### src/rtl/ifetch_unit.sv
// Single-outstanding instruction fetch: FETCH->WAIT->HOLD, gnt to id_valid in 2 cycles at best.
// Backpressure: HOLD keeps id_* stable and issues nothing until id_ready; redirects drop stale responses.
module ifetch_unit #(
  parameter logic [31:0] RESET_PC = 32'h0000_0000
) (
  input  logic        clk,
  input  logic        rst_n,
  output logic        imem_req,
  output logic [31:0] imem_addr,
  input  logic        imem_gnt,
  input  logic        imem_rvalid,
  input  logic [31:0] imem_rdata,
  input  logic        redirect_valid,
  input  logic [31:0] redirect_pc,
  output logic        id_valid,
  input  logic        id_ready,
  output logic [31:0] id_inst,
  output logic [31:0] id_pc,
  output logic [24:0] id_imm_field
);

  typedef enum logic [2:0] {IDLE, FETCH, WAIT, DRAIN, HOLD} state_t;

  state_t      state;
  logic [31:0] pc;
  logic [31:0] req_pc;
  logic [31:0] redirect_tgt;
  logic        unused_redirect_lsbs;

  assign redirect_tgt         = {redirect_pc[31:2], 2'b00};
  assign unused_redirect_lsbs = ^redirect_pc[1:0];
  assign imem_addr            = pc;
  assign id_imm_field         = id_inst[31:7];

  // imem_req is registered alongside state so it is high exactly in FETCH.
  always_ff @(posedge clk or negedge rst_n) begin
    if (!rst_n) begin
      state    <= IDLE;
      pc       <= RESET_PC;
      req_pc   <= 32'h0;
      id_valid <= 1'b0;
      id_inst  <= 32'h0;
      id_pc    <= 32'h0;
      imem_req <= 1'b0;
    end else begin
      case (state)
        IDLE: begin
          if (redirect_valid) pc <= redirect_tgt;
          state    <= FETCH;
          imem_req <= 1'b1;
        end
        FETCH: begin
          if (redirect_valid) begin
            pc <= redirect_tgt;
            if (imem_gnt) begin
              state    <= DRAIN;
              imem_req <= 1'b0;
            end
          end else if (imem_gnt) begin
            req_pc   <= pc;
            pc       <= pc + 32'd4;
            state    <= WAIT;
            imem_req <= 1'b0;
          end
        end
        WAIT: begin
          if (redirect_valid) begin
            pc <= redirect_tgt;
            if (imem_rvalid) begin
              state    <= FETCH;
              imem_req <= 1'b1;
            end else begin
              state <= DRAIN;
            end
          end else if (imem_rvalid) begin
            id_inst  <= imem_rdata;
            id_pc    <= req_pc;
            id_valid <= 1'b1;
            state    <= HOLD;
          end
        end
        DRAIN: begin
          // The response already in flight belongs to the old path; swallow it.
          if (redirect_valid) pc <= redirect_tgt;
          if (imem_rvalid) begin
            state    <= FETCH;
            imem_req <= 1'b1;
          end
        end
        HOLD: begin
          if (redirect_valid) begin
            pc       <= redirect_tgt;
            id_valid <= 1'b0;
            state    <= FETCH;
            imem_req <= 1'b1;
          end else if (id_valid && id_ready) begin
            id_valid <= 1'b0;
            state    <= FETCH;
            imem_req <= 1'b1;
          end
        end
        default: begin
          state    <= IDLE;
          imem_req <= 1'b0;
        end
      endcase
    end
  end

endmodule

### config.mk
export PLATFORM = asap7
export DESIGN_NAME = ifetch_unit
export DESIGN_NICKNAME = d
export VERILOG_FILES = /design/src/rtl/ifetch_unit.sv
export SDC_FILE = /design/constraint.sdc
export NUM_CORES = 1
export LEC_CHECK = 0
export ABC_AREA = 1
export BUFFER_PORTS_ARGS = -buffer_cell BUFx3_ASAP7_75t_R
export CORE_ASPECT_RATIO = 0.9
export CORE_UTILIZATION = 44
export CORNER = WC
export DETAILED_ROUTE_END_ITERATION = 16
export PLACE_DENSITY = 0.69
export SLEW_MARGIN = 0
export SYNTH_ARGS = -nofsm -noshare
export SYNTH_HDL_FRONTEND = slang
export SYNTH_SLANG_ARGS = --single-unit
### constraint.sdc
# times in ps, capacitances in fF
create_clock -name clk -period 430 [get_ports clk]
set_input_delay 43 -clock clk [delete_from_list [all_inputs] [get_ports clk]]
set_output_delay 43 -clock clk [all_outputs]
set_load 5 [all_outputs]
# [Word level (Yosys, flattened, before mapping)]
# Index checks and enable logic that the tools add are counted.
[classes] mux=25 n_lt_le_gt_ge=0 shifts=0 eq_ne=13 n_addsub=1 mul=0 n_bitwise=1 n_div=0 n_reduce_logical=11
[ops] operator="two-way mux 32 bit" count=3
[ops] operator="one-hot mux 32 bit (2 select lines)" count=1
[ops] operator="adder 32 x 3 -> 32 bit, second input constant" count=1
[ops] operator="two-way mux 3 bit" count=8
[ops] operator="one-hot mux 3 bit (5 select lines)" count=1
[ops] operator="AND reduction 3 bit" count=4
[ops] operator="inequality test 2 bit, second input constant" count=5
[ops] operator="two-way mux 1 bit" count=9
[ops] operator="inequality test 3 bit, second input constant" count=3
[ops] operator="AND reduction 4 bit" count=2
[ops] operator="== test 3 x 2 -> 1 bit, second input constant" count=2
[ops] operator="one-hot mux 1 bit (5 select lines)" count=1
[ops] operator="nonzero test 2 bit" count=2
[ops] operator="OR reduction 4 bit" count=1
[ops] operator="== test 3 x 1 -> 1 bit, second input constant" count=1
[ops] operator="== test 3 bit, second input constant" count=1
[ops] operator="logical NOT 3 bit" count=1
[ops] operator="two-way mux 2 bit" count=1
[ops] operator="inequality test 2 x 1 -> 1 bit, second input constant" count=1
[ops] operator="one-hot mux 1 bit (2 select lines)" count=1
[ops] operator="logical AND 1 bit" count=1
[ops] operator="NOT 1 bit" count=1
[word_totals] ff_bits=133 latchBits=0 memories=0 output_inout_bits=123 elab_cells=58 in_bits=70 ram_bits=0 rom_bits=0

# [Longest topological paths before layout]
# Gate-level depths: netlist (run 1).
[depth] ltp_word=4 mapped_depth=9 depth_no_buf=8

# [Least setup slack after synthesis (run 1)]
# Ideal clock, no wire load.
[synth_timing] kind="register -> register" startpoint="reg state[2]" endpoint="reg id_inst[22]" arrival_time_ps=374.4 required_ps=396.0 path_stages_with_launch=9 synth_period_minus_slack_ps=408.4 setup_ps=34.0 n_path_buf=2 path_slack_ps=21.6 path_cell_list="DFFASRHQNx1 INVx2 NOR2x1 INVx1 OR4x1 BUFx6f BUFx3 NAND2x1 OA21x2"
[synth_via] elab_chain_cells=2
[synth_rtl] item="start: declaration" line_no="24" rtl="state_t state;"
[synth_rtl] item="start signal: assignment" line_no="38" rtl="state <= IDLE;"
[synth_rtl] item="start signal: assignment" line_no="49" rtl="state <= FETCH;"
[synth_rtl] item="start signal: assignment" line_no="56" rtl="state <= DRAIN;"
[synth_rtl] item="== test 3 x 2 -> 1 bit" line_no="46" rtl="case (state)"
[synth_rtl] item="AND reduction 3 bit (no line)"
[synth_rtl] item="end signal: assignment" line_no="76" rtl="id_inst <= imem_rdata;"
[synth_rtl] item="end: declaration" line_no="17" rtl="output logic [31:0] id_inst,"
# Every way passes these cells.
# A chain may end at the register's enable or synchronous reset.

# [Worst setup path in the final report (run 1)]
[layout_timing] startpoint="reg state[0]" endpoint="reg pc[11] (netlist: imem_addr[11])"
[layout_via] elab_chain_cells=4 elab_cells_between_ends=11 cone_classes="eq/ne (6); mux (1); reduce/logical (4)"
[layout_rtl] item="== test 3 bit, or another cell as far along" line_no="46"
[layout_rtl] item="OR reduction 4 bit (no line)"
[layout_rtl] item="inequality test 2 x 1 -> 1 bit (no line) or nonzero test 2 bit (tied branches)"
[layout_rtl] item="AND reduction 3 bit (no line)"
[layout_rtl] item="end signal: assignment" line_no="48" rtl="if (redirect_valid) pc <= redirect_tgt;"
[layout_rtl] item="end signal: assignment" line_no="54" rtl="pc <= redirect_tgt;"
[layout_rtl] item="end signal: assignment" line_no="61" rtl="pc <= pc + 32'd4;"
[layout_rtl] item="end: declaration" line_no="25" rtl="logic [31:0] pc;"
# Several ways; a longest one is shown, not always the timed one.

==> key figures, run 1 <==
Outcome
  – Status: complete, no violations

Route
  – Pre-Repair DR Iteration Count: 3
  – Final WL: 2370 µm
  – Drt wl/cell: 1.73 µm
  – Routed Antenna Nets: 0
  – Vias: 8126
  – DRT iter0 DRCs: 143
  – Vias per inst: 5.94
  – Post-route DRC: 0

Global route
  – GRT Resource Usage Total: 9.73%
  – Vias in the first global route: 7737
  – Total grt overflow: 0
  – First-pass GRT wire length: 3700 µm
  – Largest net degree at the start of global routing: 54

Logic synthesis
  – Yosys Warn Count: 1
  – Cell variety after synth: 31
  – Post-Syn Area per Cell: 0.137 µm²
  – Register bit total from synthesis: 127
  – Syn Std Cell Area: 101 µm²
  – Cells after synthesis: 741
  – Register area share after synthesis: 47.5%

Layout
  – Synth-to-Final Area Change: 43.7%
  – Share of layout cells above drive strength 1: 40.9%
  – Diode count: 0
  – Final Cell Area: 146 µm²
  – Nets: 1319
  – Non-filler instance count after layout: 1368
  – Fill cells: 1209
  – Most common cell after layout, fill and taps aside: BUFx2
  – Most frequent cells in the layout: BUFx2, BUFx3, DFFASRHQNx1, TIEHIx1, NOR2x1

Placed design
  – Placed cells: 1142
  – DP HPWL: 1680 µm
  – DP Area: 125 µm²
  – Buffers added on ports: 186
  – RePlAce Congestion: 0.545

Critical path
  – WS Path Type: flip-flop to flip-flop
  – Critical Path, Cell by Cell: INVx2, AND3x4, AND2x4, BUFx10, OAI21x1, BUFx2, OAI22x1, BUFx2
  – Crit path DAT: 506 ps
  – Buffers & Inverters on Critical Path: 4
  – Crit end category: flip-flop
  – CP peak stage delay: 110 ps
  – Most frequent CP cell: BUFx2
  – Stages on worst setup path: 8
  – Critical path fanouts, max: 35
  – R2R cell count: 8
  – Worst EP required: 520 ps
  – Top Family by Delay on Critical Path: buffers and inverters
  – Critical Path Start: state[0]$_DFFE_PN0P_
  – CP max-delay cell: DFFASRHQNx1
  – Reg-to-Reg Start: state[0]$_DFFE_PN0P_
  – Crit path launch type: flip-flop

Job
  – Number of max-cap violations: 0

Timing
  – Tcrit/Tclk final: 96.8%
  – Fin crit period: 416 ps
  – Final setup violation count: 0
  – Worst slew margin: 59.3%
  – Hold WS: 4.00 ps
  – Setup_tns: 0 ps
  – Fmax: 2400 MHz
  – Clk_skew: 8.33 ps
  – Tightest Pin Transition: 130 ps
  – Final Hold Viols: 0
  – Pins Over Slew Limit: 0
  – RSZ-0062 raised after global routing: no

CTS
  – Clock Latency Late Sink: 125 ps
  – Clock transition at the registers of the reported paths: 24 ps
  – Htree depth: 4
  – Num CTS Buffers: 17
  – Clock sinks: 127
  – CTS tree: done
  – Clk root buf: BUFx4
  – Max Buffers Root-to-Sink: 2

Floorplanning
  – Die height: 16.4 µm
  – Die area: 295 µm²
  – Die W: 18.0 µm
  – # IOs: 193
  – Area of the core: 228 µm²
  – Floorplan row count: 53
  – Starting Density: 44.4%

Min path
  – Hold Path Depth: 5
  – Hold_sp: redirect_pc[26]
  – Worst Hold Class: input pin to flip-flop

Power and ir drop
  – VDD IR max: 5980 µV
  – Pwr/cell area: 13000 nW/µm²
  – Leak: 1.44 µW
==> power breakdown <==
part,internal [µW],switching [µW]
logic,429,597
registers,477,108
clock network,146,133
==> cells in the mapped netlist, drive strengths merged <==
cell	count	share of area, %
OAI21	49	5.6
AO21	72	6.2
AOI22	5	0.72
OA21	39	3.9
BUF	60	5.0
AND3	2	0.29
OR2	6	0.52
AND2	5	0.49
DFFASRHQN	127	48
TIEHI	1	0.043
NAND2	106	9.4
NOR3	1	0.16
INV	112	4.9
NAND3	5	0.79
OA22	1	0.14
OA211	2	0.23
AOI21	23	2.6
OAI22	8	1.2
AOI221	1	0.20
TIELO	1	0.043
OR4	1	0.10
NOR2	114	9.9
==> worst paths after layout <==
kind | slack [ps] | end
worst max-delay path | 14 | imem_addr[11]$_DFFE_PN0P_
worst min-delay path | 4 | imem_addr[26]$_DFFE_PN0P_
worst max register to register | 14 | imem_addr[11]$_DFFE_PN0P_
worst min register to register | 91 | id_valid$_DFFE_PN0P_
max in group asynchronous | 329 | imem_addr[10]$_DFFE_PN0P_
min in group asynchronous | 29 | id_pc[16]$_DFFE_PN0P_
==> registers in the layout, indices dropped and copies added, names as in the netlist <==
name	count
imem_req	1
state	3
imem_addr	30
id_valid	1
id_inst	32
id_pc	30
req_pc	30
==> cell type report <==
| type | instances | area (µm²) | area share (%) |
|---|---|---|---|
| sequential | 127 | 48.1 | 33.1 |
| multi-input combinational | 440 | 43.1 | 29.6 |
| timing repair buffer | 420 | 34.5 | 23.7 |
| tie | 131 | 5.73 | 3.94 |
| inverter | 112 | 4.96 | 3.41 |
| clock buffer | 17 | 3.37 | 2.31 |
| tap | 106 | 3.09 | 2.12 |
| clock inverter | 15 | 2.60 | 1.78 |
==> cells by family (layout without fill, tap and decap cells) <==
logic type / count (synthesis) / in the layout / synth area share, %
AOI/OAI and AO/OA: 200 / 200 / 20.9
buffers and inverters: 172 / 564 / 9.86
DFF: 127 / 127 / 47.5
other: 2 / 131 / 0.0864
and+or+nand+nor: 240 / 240 / 21.6
==> through the flow <==
stage / total power [µW] / utilization (%) / setup WS (ps)
CTS: 1880 / 62.4 / 5.11
detailed placement: 1570 / 54.9 / 22.6
finish: 1890 / 63.8 / 13.9
global route: 1950 / 63.8 / 2.10
global placement: 1570 / 54.9 / 26.7
floorplan: 1310 / - / 21.6
==> what timing repair did <==
| action | in CTS | in global routing |
|---|---|---|
| hold buffers | 151 | 30 |
| endpoints found under the setup margin | 0 | 2 |
| setup buffers | 0 | 13 |
| endpoints found under the hold margin | 120 | 39 |
==> worst min-delay path, delay by kind of cell <==
kind / cells / cell delay (ps)
buffers and inverters: 3 / 76
AOI/OAI and AO/OA: 2 / 31
==> per-layer routing <==
metal  GRT usage [%]  routed length [µm]
M5              3.29                 102
M3              19.6                1140
M4              2.53                 229
M2              22.4                 895
M6                 0                   0
M7                 0                   0
(Power assumes the default switching activity.)
==> inputs of run 2 (changes only) <==
--- a/config.mk
+++ b/config.mk
@@ -8,6 +8,7 @@
 export ABC_AREA = 1
 export BUFFER_PORTS_ARGS = -buffer_cell BUFx3_ASAP7_75t_R
 export CORE_ASPECT_RATIO = 0.9
+export CORE_MARGIN = 2.5
 export CORE_UTILIZATION = 44
 export CORNER = WC
 export DETAILED_ROUTE_END_ITERATION = 16
==> constraint.sdc (replaced) <==
# times in ps, capacitances in fF
create_clock -name clk -period 530 [get_ports clk]
set_input_delay 53 -clock clk [delete_from_list [all_inputs] [get_ports clk]]
set_output_delay 53 -clock clk [all_outputs]
set_load 5 [all_outputs]
==> run 2 against run 1 <==
Net effect: combinational power decreased by 23%; clock power fell by 15%; flip-flop and latch count stayed put; largest cell class unchanged.
==> key figures, run 2 (synthesis gave the netlist of run 1 again) <==
CTS
  – Clock transition at the registers of the reported paths: 21 ps (-2 ps)
  – Num CTS Buffers: 17 (unchanged)
  – Post-cts sizing count: 0
  – Htree depth: 4 (unchanged)
  – Hold_buf cts: 127 (-16%)
  – Max Buffers Root-to-Sink: 2 (unchanged)
  – CTS tree: done
  – Setup Buffers After CTS: 0 (unchanged)
  – Clock sinks: 127 (unchanged)
  – Clock Latency Late Sink: 123 ps (-2 ps)
  – Clk root buf: BUFx4

Timing
  – Tcrit/Tclk final: 90.5% (-6.3 points)
  – Fin crit period: 479 ps (+63.3 ps)
  – Clk_skew: 8.28 ps (-0.0578 ps)
  – RSZ-0062 raised after global routing: no
  – Fmax: 2090 MHz (-13%)
  – Final Hold Viols: 0 (unchanged)
  – Pins Over Slew Limit: 0 (unchanged)
  – Worst slew margin: 26.5% (-33 points)
  – Hold WS: 5.60 ps (+1.60 ps)
  – Tightest Pin Transition: 235 ps (+105 ps)
  – Setup_tns: 0 ps (unchanged)
  – Final setup violation count: 0 (unchanged)

Job
  – Number of max-cap violations: 0 (unchanged)

Min path
  – Worst Hold Class: input pin to flip-flop
  – WHS Endpoint: imem_addr[16]$_DFFE_PN0P_
  – Hold Path Depth: 5 (unchanged)
  – Hold_sp: redirect_pc[16]

Route
  – Routed Antenna Nets: 0 (unchanged)
  – Final WL: 2500 µm (+5.6%)
  – Pre-Repair DR Iteration Count: 4 (+1)
  – Drt wl/cell: 1.97 µm (+14%)
  – DRT iter0 DRCs: 186 (+30%)
  – Post-route DRC: 0 (unchanged)
  – Vias: 7689 (-5.4%)
  – Vias per inst: 6.05 (+1.8%)

Layout
  – Max FFs per register: 32 (unchanged)
  – Synth-to-Final Area Change: 35.4%
  – Share of layout cells above drive strength 1: 36.0% (-4.9 points)
  – Multi-input logic area: 43.1 µm² (-0.14%)
  – Most common cell after layout, fill and taps aside: BUFx3
  – Nets: 1224 (-7.2%)
  – Diode count: 0 (unchanged)
  – Fill cells: 1216 (+0.58%)
  – Register area: 48.1 µm² (unchanged)
  – Biggest register: id_inst
  – Final Cell Area: 137 µm² (-5.8%)
  – Most frequent cells in the layout: BUFx3, BUFx2, DFFASRHQNx1, TIEHIx1, NOR2x1

Critical path
  – R2R cell count: 7 (-1)
  – Critical path fanouts, max: 50 (+43%)
  – Crit path DAT: 568 ps (+61 ps)
  – Worst EP required: 618 ps (+98 ps)
  – Crit end category: flip-flop
  – FF-to-FF setup slack: 51 ps (+37 ps)
  – Reg-to-Reg Start: state[2]$_DFFE_PN0P_
  – Crit path launch type: flip-flop
  – WS Path Type: flip-flop to flip-flop
  – Terminus of the critical flop-to-flop path: id_inst[15]$_DFFE_PN0P_

Floorplanning
  – Die area: 407 µm² (+38%)
  – Area of the core: 224 µm² (-1.9%)
  – Die W: 21.0 µm (+17%)
  – Die height: 19.4 µm (+18%)
  – Floorplan row count: 52 (-1.9%)
  – Starting Density: 45.3% (+0.85 points)
  – # IOs: 193 (unchanged)

Global route
  – GRT Resource Usage Total: 7.46% (-2.3 points)
  – Total grt overflow: 0 (unchanged)
  – Vias in the first global route: 7175 (-7.3%)
  – First-pass GRT wire length: 3920 µm (+5.9%)
  – Largest net degree at the start of global routing: 76 (+41%)

Placed design
  – Buffers added on ports: 186 (unchanged)
  – DP HPWL: 1910 µm (+13%)
  – RePlAce Congestion: 0.550 (+0.86%)
  – DP Area: 123 µm² (-2.1%)

Power and ir drop
  – VDD IR max: 5220 µV (-13%)
  – Pwr/cell area: 11000 nW/µm² (-15%)
  – Total power of the final layout: 1510 µW (-20%)
  – Leak: 1.33 µW (-8.0%)

Outcome
  – Status: complete, no violations
run 2: routing by layer:
| layer | routed length, µm | vias up | track usage, % |
|---|---|---|---|
| M7 | 0 | - | 0 |
| M6 | 0 | 0 | 0 |
| M5 | 86 | 0 | 1.95 |
| M4 | 286 | 101 | 3.23 |
| M3 | 1140 | 434 | 13.9 |
| M2 | 995 | 4171 | 17.5 |
| M1 | - | 2983 | - |
run 2: layout make-up:
type	instances	share of cell area, %
well taps	104	2.21
flip-flops and latches	127	35.1
repair buffers	325	19.6
clock buffers	26	3.49
multi-input cells	440	31.4
tie cells	131	4.18
inverters	112	3.61
clock inverters	6	0.372
run 2: per-stage QoR:
step                      utilization, %  setup slack, ps  cells
final                               61.3             50.6   1271
after global routing                61.3             42.1   1271
after CTS                           61.3             62.5   1271
after detailed placement            54.8             68.1   1112
after global placement              54.8             76.8   1112
after floorplan                        -              122    870
run 2: power breakdown:
group          internal (µW)  total, µW  switching [µW]
clock network            148        238            90.2
logic                    319        793             473
registers                387        481            93.6
total                    855       1510             656
run 2: critical path: stages, from the launching register on:
cell and delay, ps:
DFFASRHQNx1 116, INVx2 28, NOR2x1 35, INVx1 29, OR4x1 79, BUFx6f 64
NAND2x1 34, OA21x2 38
run 2: how the worst max path moves through the flow:
| stage | start | endpoint | slack (ps) | cells after the start |
|---|---|---|---|---|
| CTS | state[2]$_DFFE_PN0P_ | id_inst[30]$_DFFE_PN0P_ | 62 | 7 |
| detailed placement | state[2]$_DFFE_PN0P_ | id_inst[30]$_DFFE_PN0P_ | 68 | 7 |
| global placement | state[2]$_DFFE_PN0P_ | id_inst[22]$_DFFE_PN0P_ | 77 | 7 |
| global route | state[2]$_DFFE_PN0P_ | id_inst[30]$_DFFE_PN0P_ | 42 | 7 |
| finish | state[2]$_DFFE_PN0P_ | id_inst[15]$_DFFE_PN0P_ | 51 | 7 |
| floorplan | state[2]$_DFFE_PN0P_ | id_inst[22]$_DFFE_PN0P_ | 122 | 8 |
==> inputs of run 3 (changes only) <==
--- a/config.mk
+++ b/config.mk
@@ -7,12 +7,15 @@
 export LEC_CHECK = 0
 export ABC_AREA = 1
 export BUFFER_PORTS_ARGS = -buffer_cell BUFx3_ASAP7_75t_R
+export CELL_PAD_IN_SITES_DETAIL_PLACEMENT = 2
+export CELL_PAD_IN_SITES_GLOBAL_PLACEMENT = 2
 export CORE_ASPECT_RATIO = 0.9
 export CORE_MARGIN = 2.5
-export CORE_UTILIZATION = 44
+export CORE_UTILIZATION = 38
 export CORNER = WC
+export CTS_BUF_LIST = BUFx16f_ASAP7_75t_R
 export DETAILED_ROUTE_END_ITERATION = 16
-export PLACE_DENSITY = 0.69
+export PLACE_DENSITY_LB_ADDON = 0.1
 export SLEW_MARGIN = 0
 export SYNTH_ARGS = -nofsm -noshare
 export SYNTH_HDL_FRONTEND = slang
==> run 3 against run 2 <==
Net effect: first-iteration DRC count decreased by 2.7%; setup slack improved by 5.4 ps; largest cell class unchanged; critical path depth increased by 1; flip-flop and latch count unchanged; sequential share of layout area increased by 1.3 points; critical endpoint is now id_inst[31]$_DFFE_PN0P_.
==> key figures, run 3 (synthesis gave the netlist of run 1 again) <==
Outcome
  – Status: complete, no violations

Critical path
  – Worst EP required: 577 ps (-41 ps)
  – Critical path fanouts, max: 21 (-58%)
  – Reg-to-Reg Start: state[2]$_DFFE_PN0P_
  – CP peak stage delay: 113 ps (-3 ps)
  – Crit path DAT: 521 ps (-46 ps)
  – Crit path launch type: flip-flop
  – WS Path Type: flip-flop to flip-flop
  – Critical Path, Cell by Cell: INVx2, NOR2x1, INVx1, OR4x1, BUFx6f, BUFx5, NAND2x1, OA21x2
  – R2R cell count: 8 (+1)
  – Crit end category: flip-flop
  – Terminus of the critical flop-to-flop path: id_inst[31]$_DFFE_PN0P_
  – FF-to-FF setup slack: 56 ps (+5 ps)
  – CP max-delay cell: DFFASRHQNx1

CTS
  – Num CTS Buffers: 17 (unchanged)
  – Clock sinks: 127 (unchanged)
  – Htree depth: 4 (unchanged)
  – CTS tree: done
  – Clock Latency Late Sink: 83 ps (-40 ps)
  – Clk root buf: BUFx16f
  – Setup Buffers After CTS: 0 (unchanged)
  – Max Buffers Root-to-Sink: 2 (unchanged)
  – Clock transition at the registers of the reported paths: 18 ps (-3 ps)

Global route
  – First-pass GRT wire length: 4160 µm (+6.2%)
  – GRT Resource Usage Total: 7.37% (-0.089 points)
  – Largest net degree at the start of global routing: 63 (-17%)
  – Vias in the first global route: 7292 (+1.6%)
  – Total grt overflow: 0 (unchanged)

Power and ir drop
  – VDD IR max: 3750 µV (-28%)
  – Pwr/cell area: 11900 nW/µm² (+8.3%)
  – Leak: 1.28 µW (-4.1%)

Floorplanning
  – Die height: 20.5 µm (+5.6%)
  – Area of the core: 259 µm² (+16%)
  – Die W: 22.2 µm (+5.8%)
  – Floorplan row count: 56 (+7.7%)
  – # IOs: 193 (unchanged)
  – Die area: 455 µm² (+12%)
  – Starting Density: 39.1% (-6.2 points)

Timing
  – Pins Over Slew Limit: 0 (unchanged)
  – Final setup violation count: 0 (unchanged)
  – Clk_skew: 7.62 ps (-0.653 ps)
  – Fmax: 2110 MHz (+1.1%)
  – Worst slew margin: 21.2% (-5.3 points)
  – Tcrit/Tclk final: 89.4% (-1.0 points)
  – Final Hold Viols: 0 (unchanged)
  – Tightest Pin Transition: 252 ps (+17.0 ps)
  – RSZ-0062 raised after global routing: no
  – Fin crit period: 474 ps (-5.43 ps)
  – Setup_tns: 0 ps (unchanged)

Layout
  – Most frequent cells in the layout: BUFx3, DFFASRHQNx1, TIEHIx1, NOR2x1, INVx1
  – Share of layout cells above drive strength 1: 29.6% (-6.4 points)
  – Diode count: 0 (unchanged)
  – Nets: 1118 (-8.7%)
  – Max FFs per register: 32 (unchanged)
  – Util after Layout: 51.0% (-10 points)
  – Synth-to-Final Area Change: 30.4%
  – Non-filler instance count after layout: 1173 (-7.7%)
  – Most common cell after layout, fill and taps aside: BUFx3
  – Biggest register: id_inst

Route
  – Drt wl/cell: 2.36 µm (+20%)
  – Routed Antenna Nets: 0 (unchanged)
  – Vias per inst: 6.25 (+3.3%)
  – Final WL: 2770 µm (+11%)
  – Post-route DRC: 0 (unchanged)
  – DRT iter0 DRCs: 181 (-2.7%)
  – Pre-Repair DR Iteration Count: 4 (unchanged)
  – Vias: 7331 (-4.7%)

Placed design
  – Buffers added on ports: 186 (unchanged)
  – DP HPWL: 2170 µm (+14%)
  – RePlAce Congestion: 0.541 (-1.7%)
  – Placed cells: 1122 (+0.90%)

Min path
  – Hold_sp: imem_rdata[6]
  – WHS Endpoint: id_inst[6]$_DFFE_PN0P_
  – Worst Hold Class: input pin to flip-flop
  – Hold Path Depth: 2 (-3)

Job
  – Number of max-cap violations: 0 (unchanged)
[run 3: changes by cell type in the layout (fill, tap and decap cells not counted), moves of 2 or more]
cell | before | now
BUFx2 | 131 | 22
BUFx3 | 189 | 187
INVx2 | 4 | 6
INVx8 | 0 | 2
BUFx16f | 0 | 17
INVx6 | 0 | 4
CKINVDCx5p33 | 0 | 2
BUFx5 | 3 | 5
BUFx10 | 21 | 0
[run 3: final cells by class]
| type | count | area (µm²) |
|---|---|---|
| Multi-Input combinational cell | 440 | 43.1 |
| Inverter | 112 | 4.96 |
| Clock buffer | 17 | 5.45 |
| Timing Repair Buffer | 219 | 19.3 |
| Sequential cell | 127 | 48.1 |
| Tap cell | 112 | 3.27 |
| Clock inverter | 15 | 2.22 |
| Tie cell | 131 | 5.73 |
| Fill cell | 1815 | 127 |
[run 3: worst max path at each step]
stage                    startpoint                 endpoint  slack [ps]  depth (start not counted)
6_report       state[2]$_DFFE_PN0P_  id_inst[31]$_DFFE_PN0P_          56                          8
3_5_place_dp   state[2]$_DFFE_PN0P_   id_inst[9]$_DFFE_PN0P_          66                          8
5_1_grt        state[2]$_DFFE_PN0P_   id_inst[0]$_DFFE_PN0P_          40                          8
2_1_floorplan  state[2]$_DFFE_PN0P_  id_inst[22]$_DFFE_PN0P_         122                          8
3_3_place_gp   state[2]$_DFFE_PN0P_  id_inst[29]$_DFFE_PN0P_          71                          8
4_1_cts        state[2]$_DFFE_PN0P_   id_inst[0]$_DFFE_PN0P_          58                          8
[run 3: where the power goes]
part           switching (µW)  internal, µW  total, µW
registers                96.8           388        485
clock network             122           186        308
logic                     471           312        784
[run 3: repair_timing]
item | in CTS | in global routing
resized for setup | 0 | 0
endpoints found under the hold margin | 14 | 6
hold buffers | 13 | 6
[run 3: through the flow]
stage                     hold WS, ps  instance area (µm²)  setup WS, ps  total power (µW)
after detailed placement         90.4                  123          65.5              1280
final                            2.65                  132          56.0              1580
after floorplan                  24.8                  107           122              1060
after CTS                       0.386                  132          58.2              1600
after global placement           90.0                  123          70.5              1270
after global routing          0.00366                  132          40.5              1640
[run 3: critical path, delay by kind of cell (launching register included)]
kind	cells	cell delay [ps]
compound gates	1	34
simple gates	3	125
flops	1	113
buf+inv	4	159
[run 3: metal layers]
layer | global-route usage (%) | wire, µm
M7 | 0 | 0
M6 | 0 | 0
M2 | 14.9 | 1010
M3 | 14.6 | 1290
M4 | 3.78 | 290
M5 | 2.83 | 173
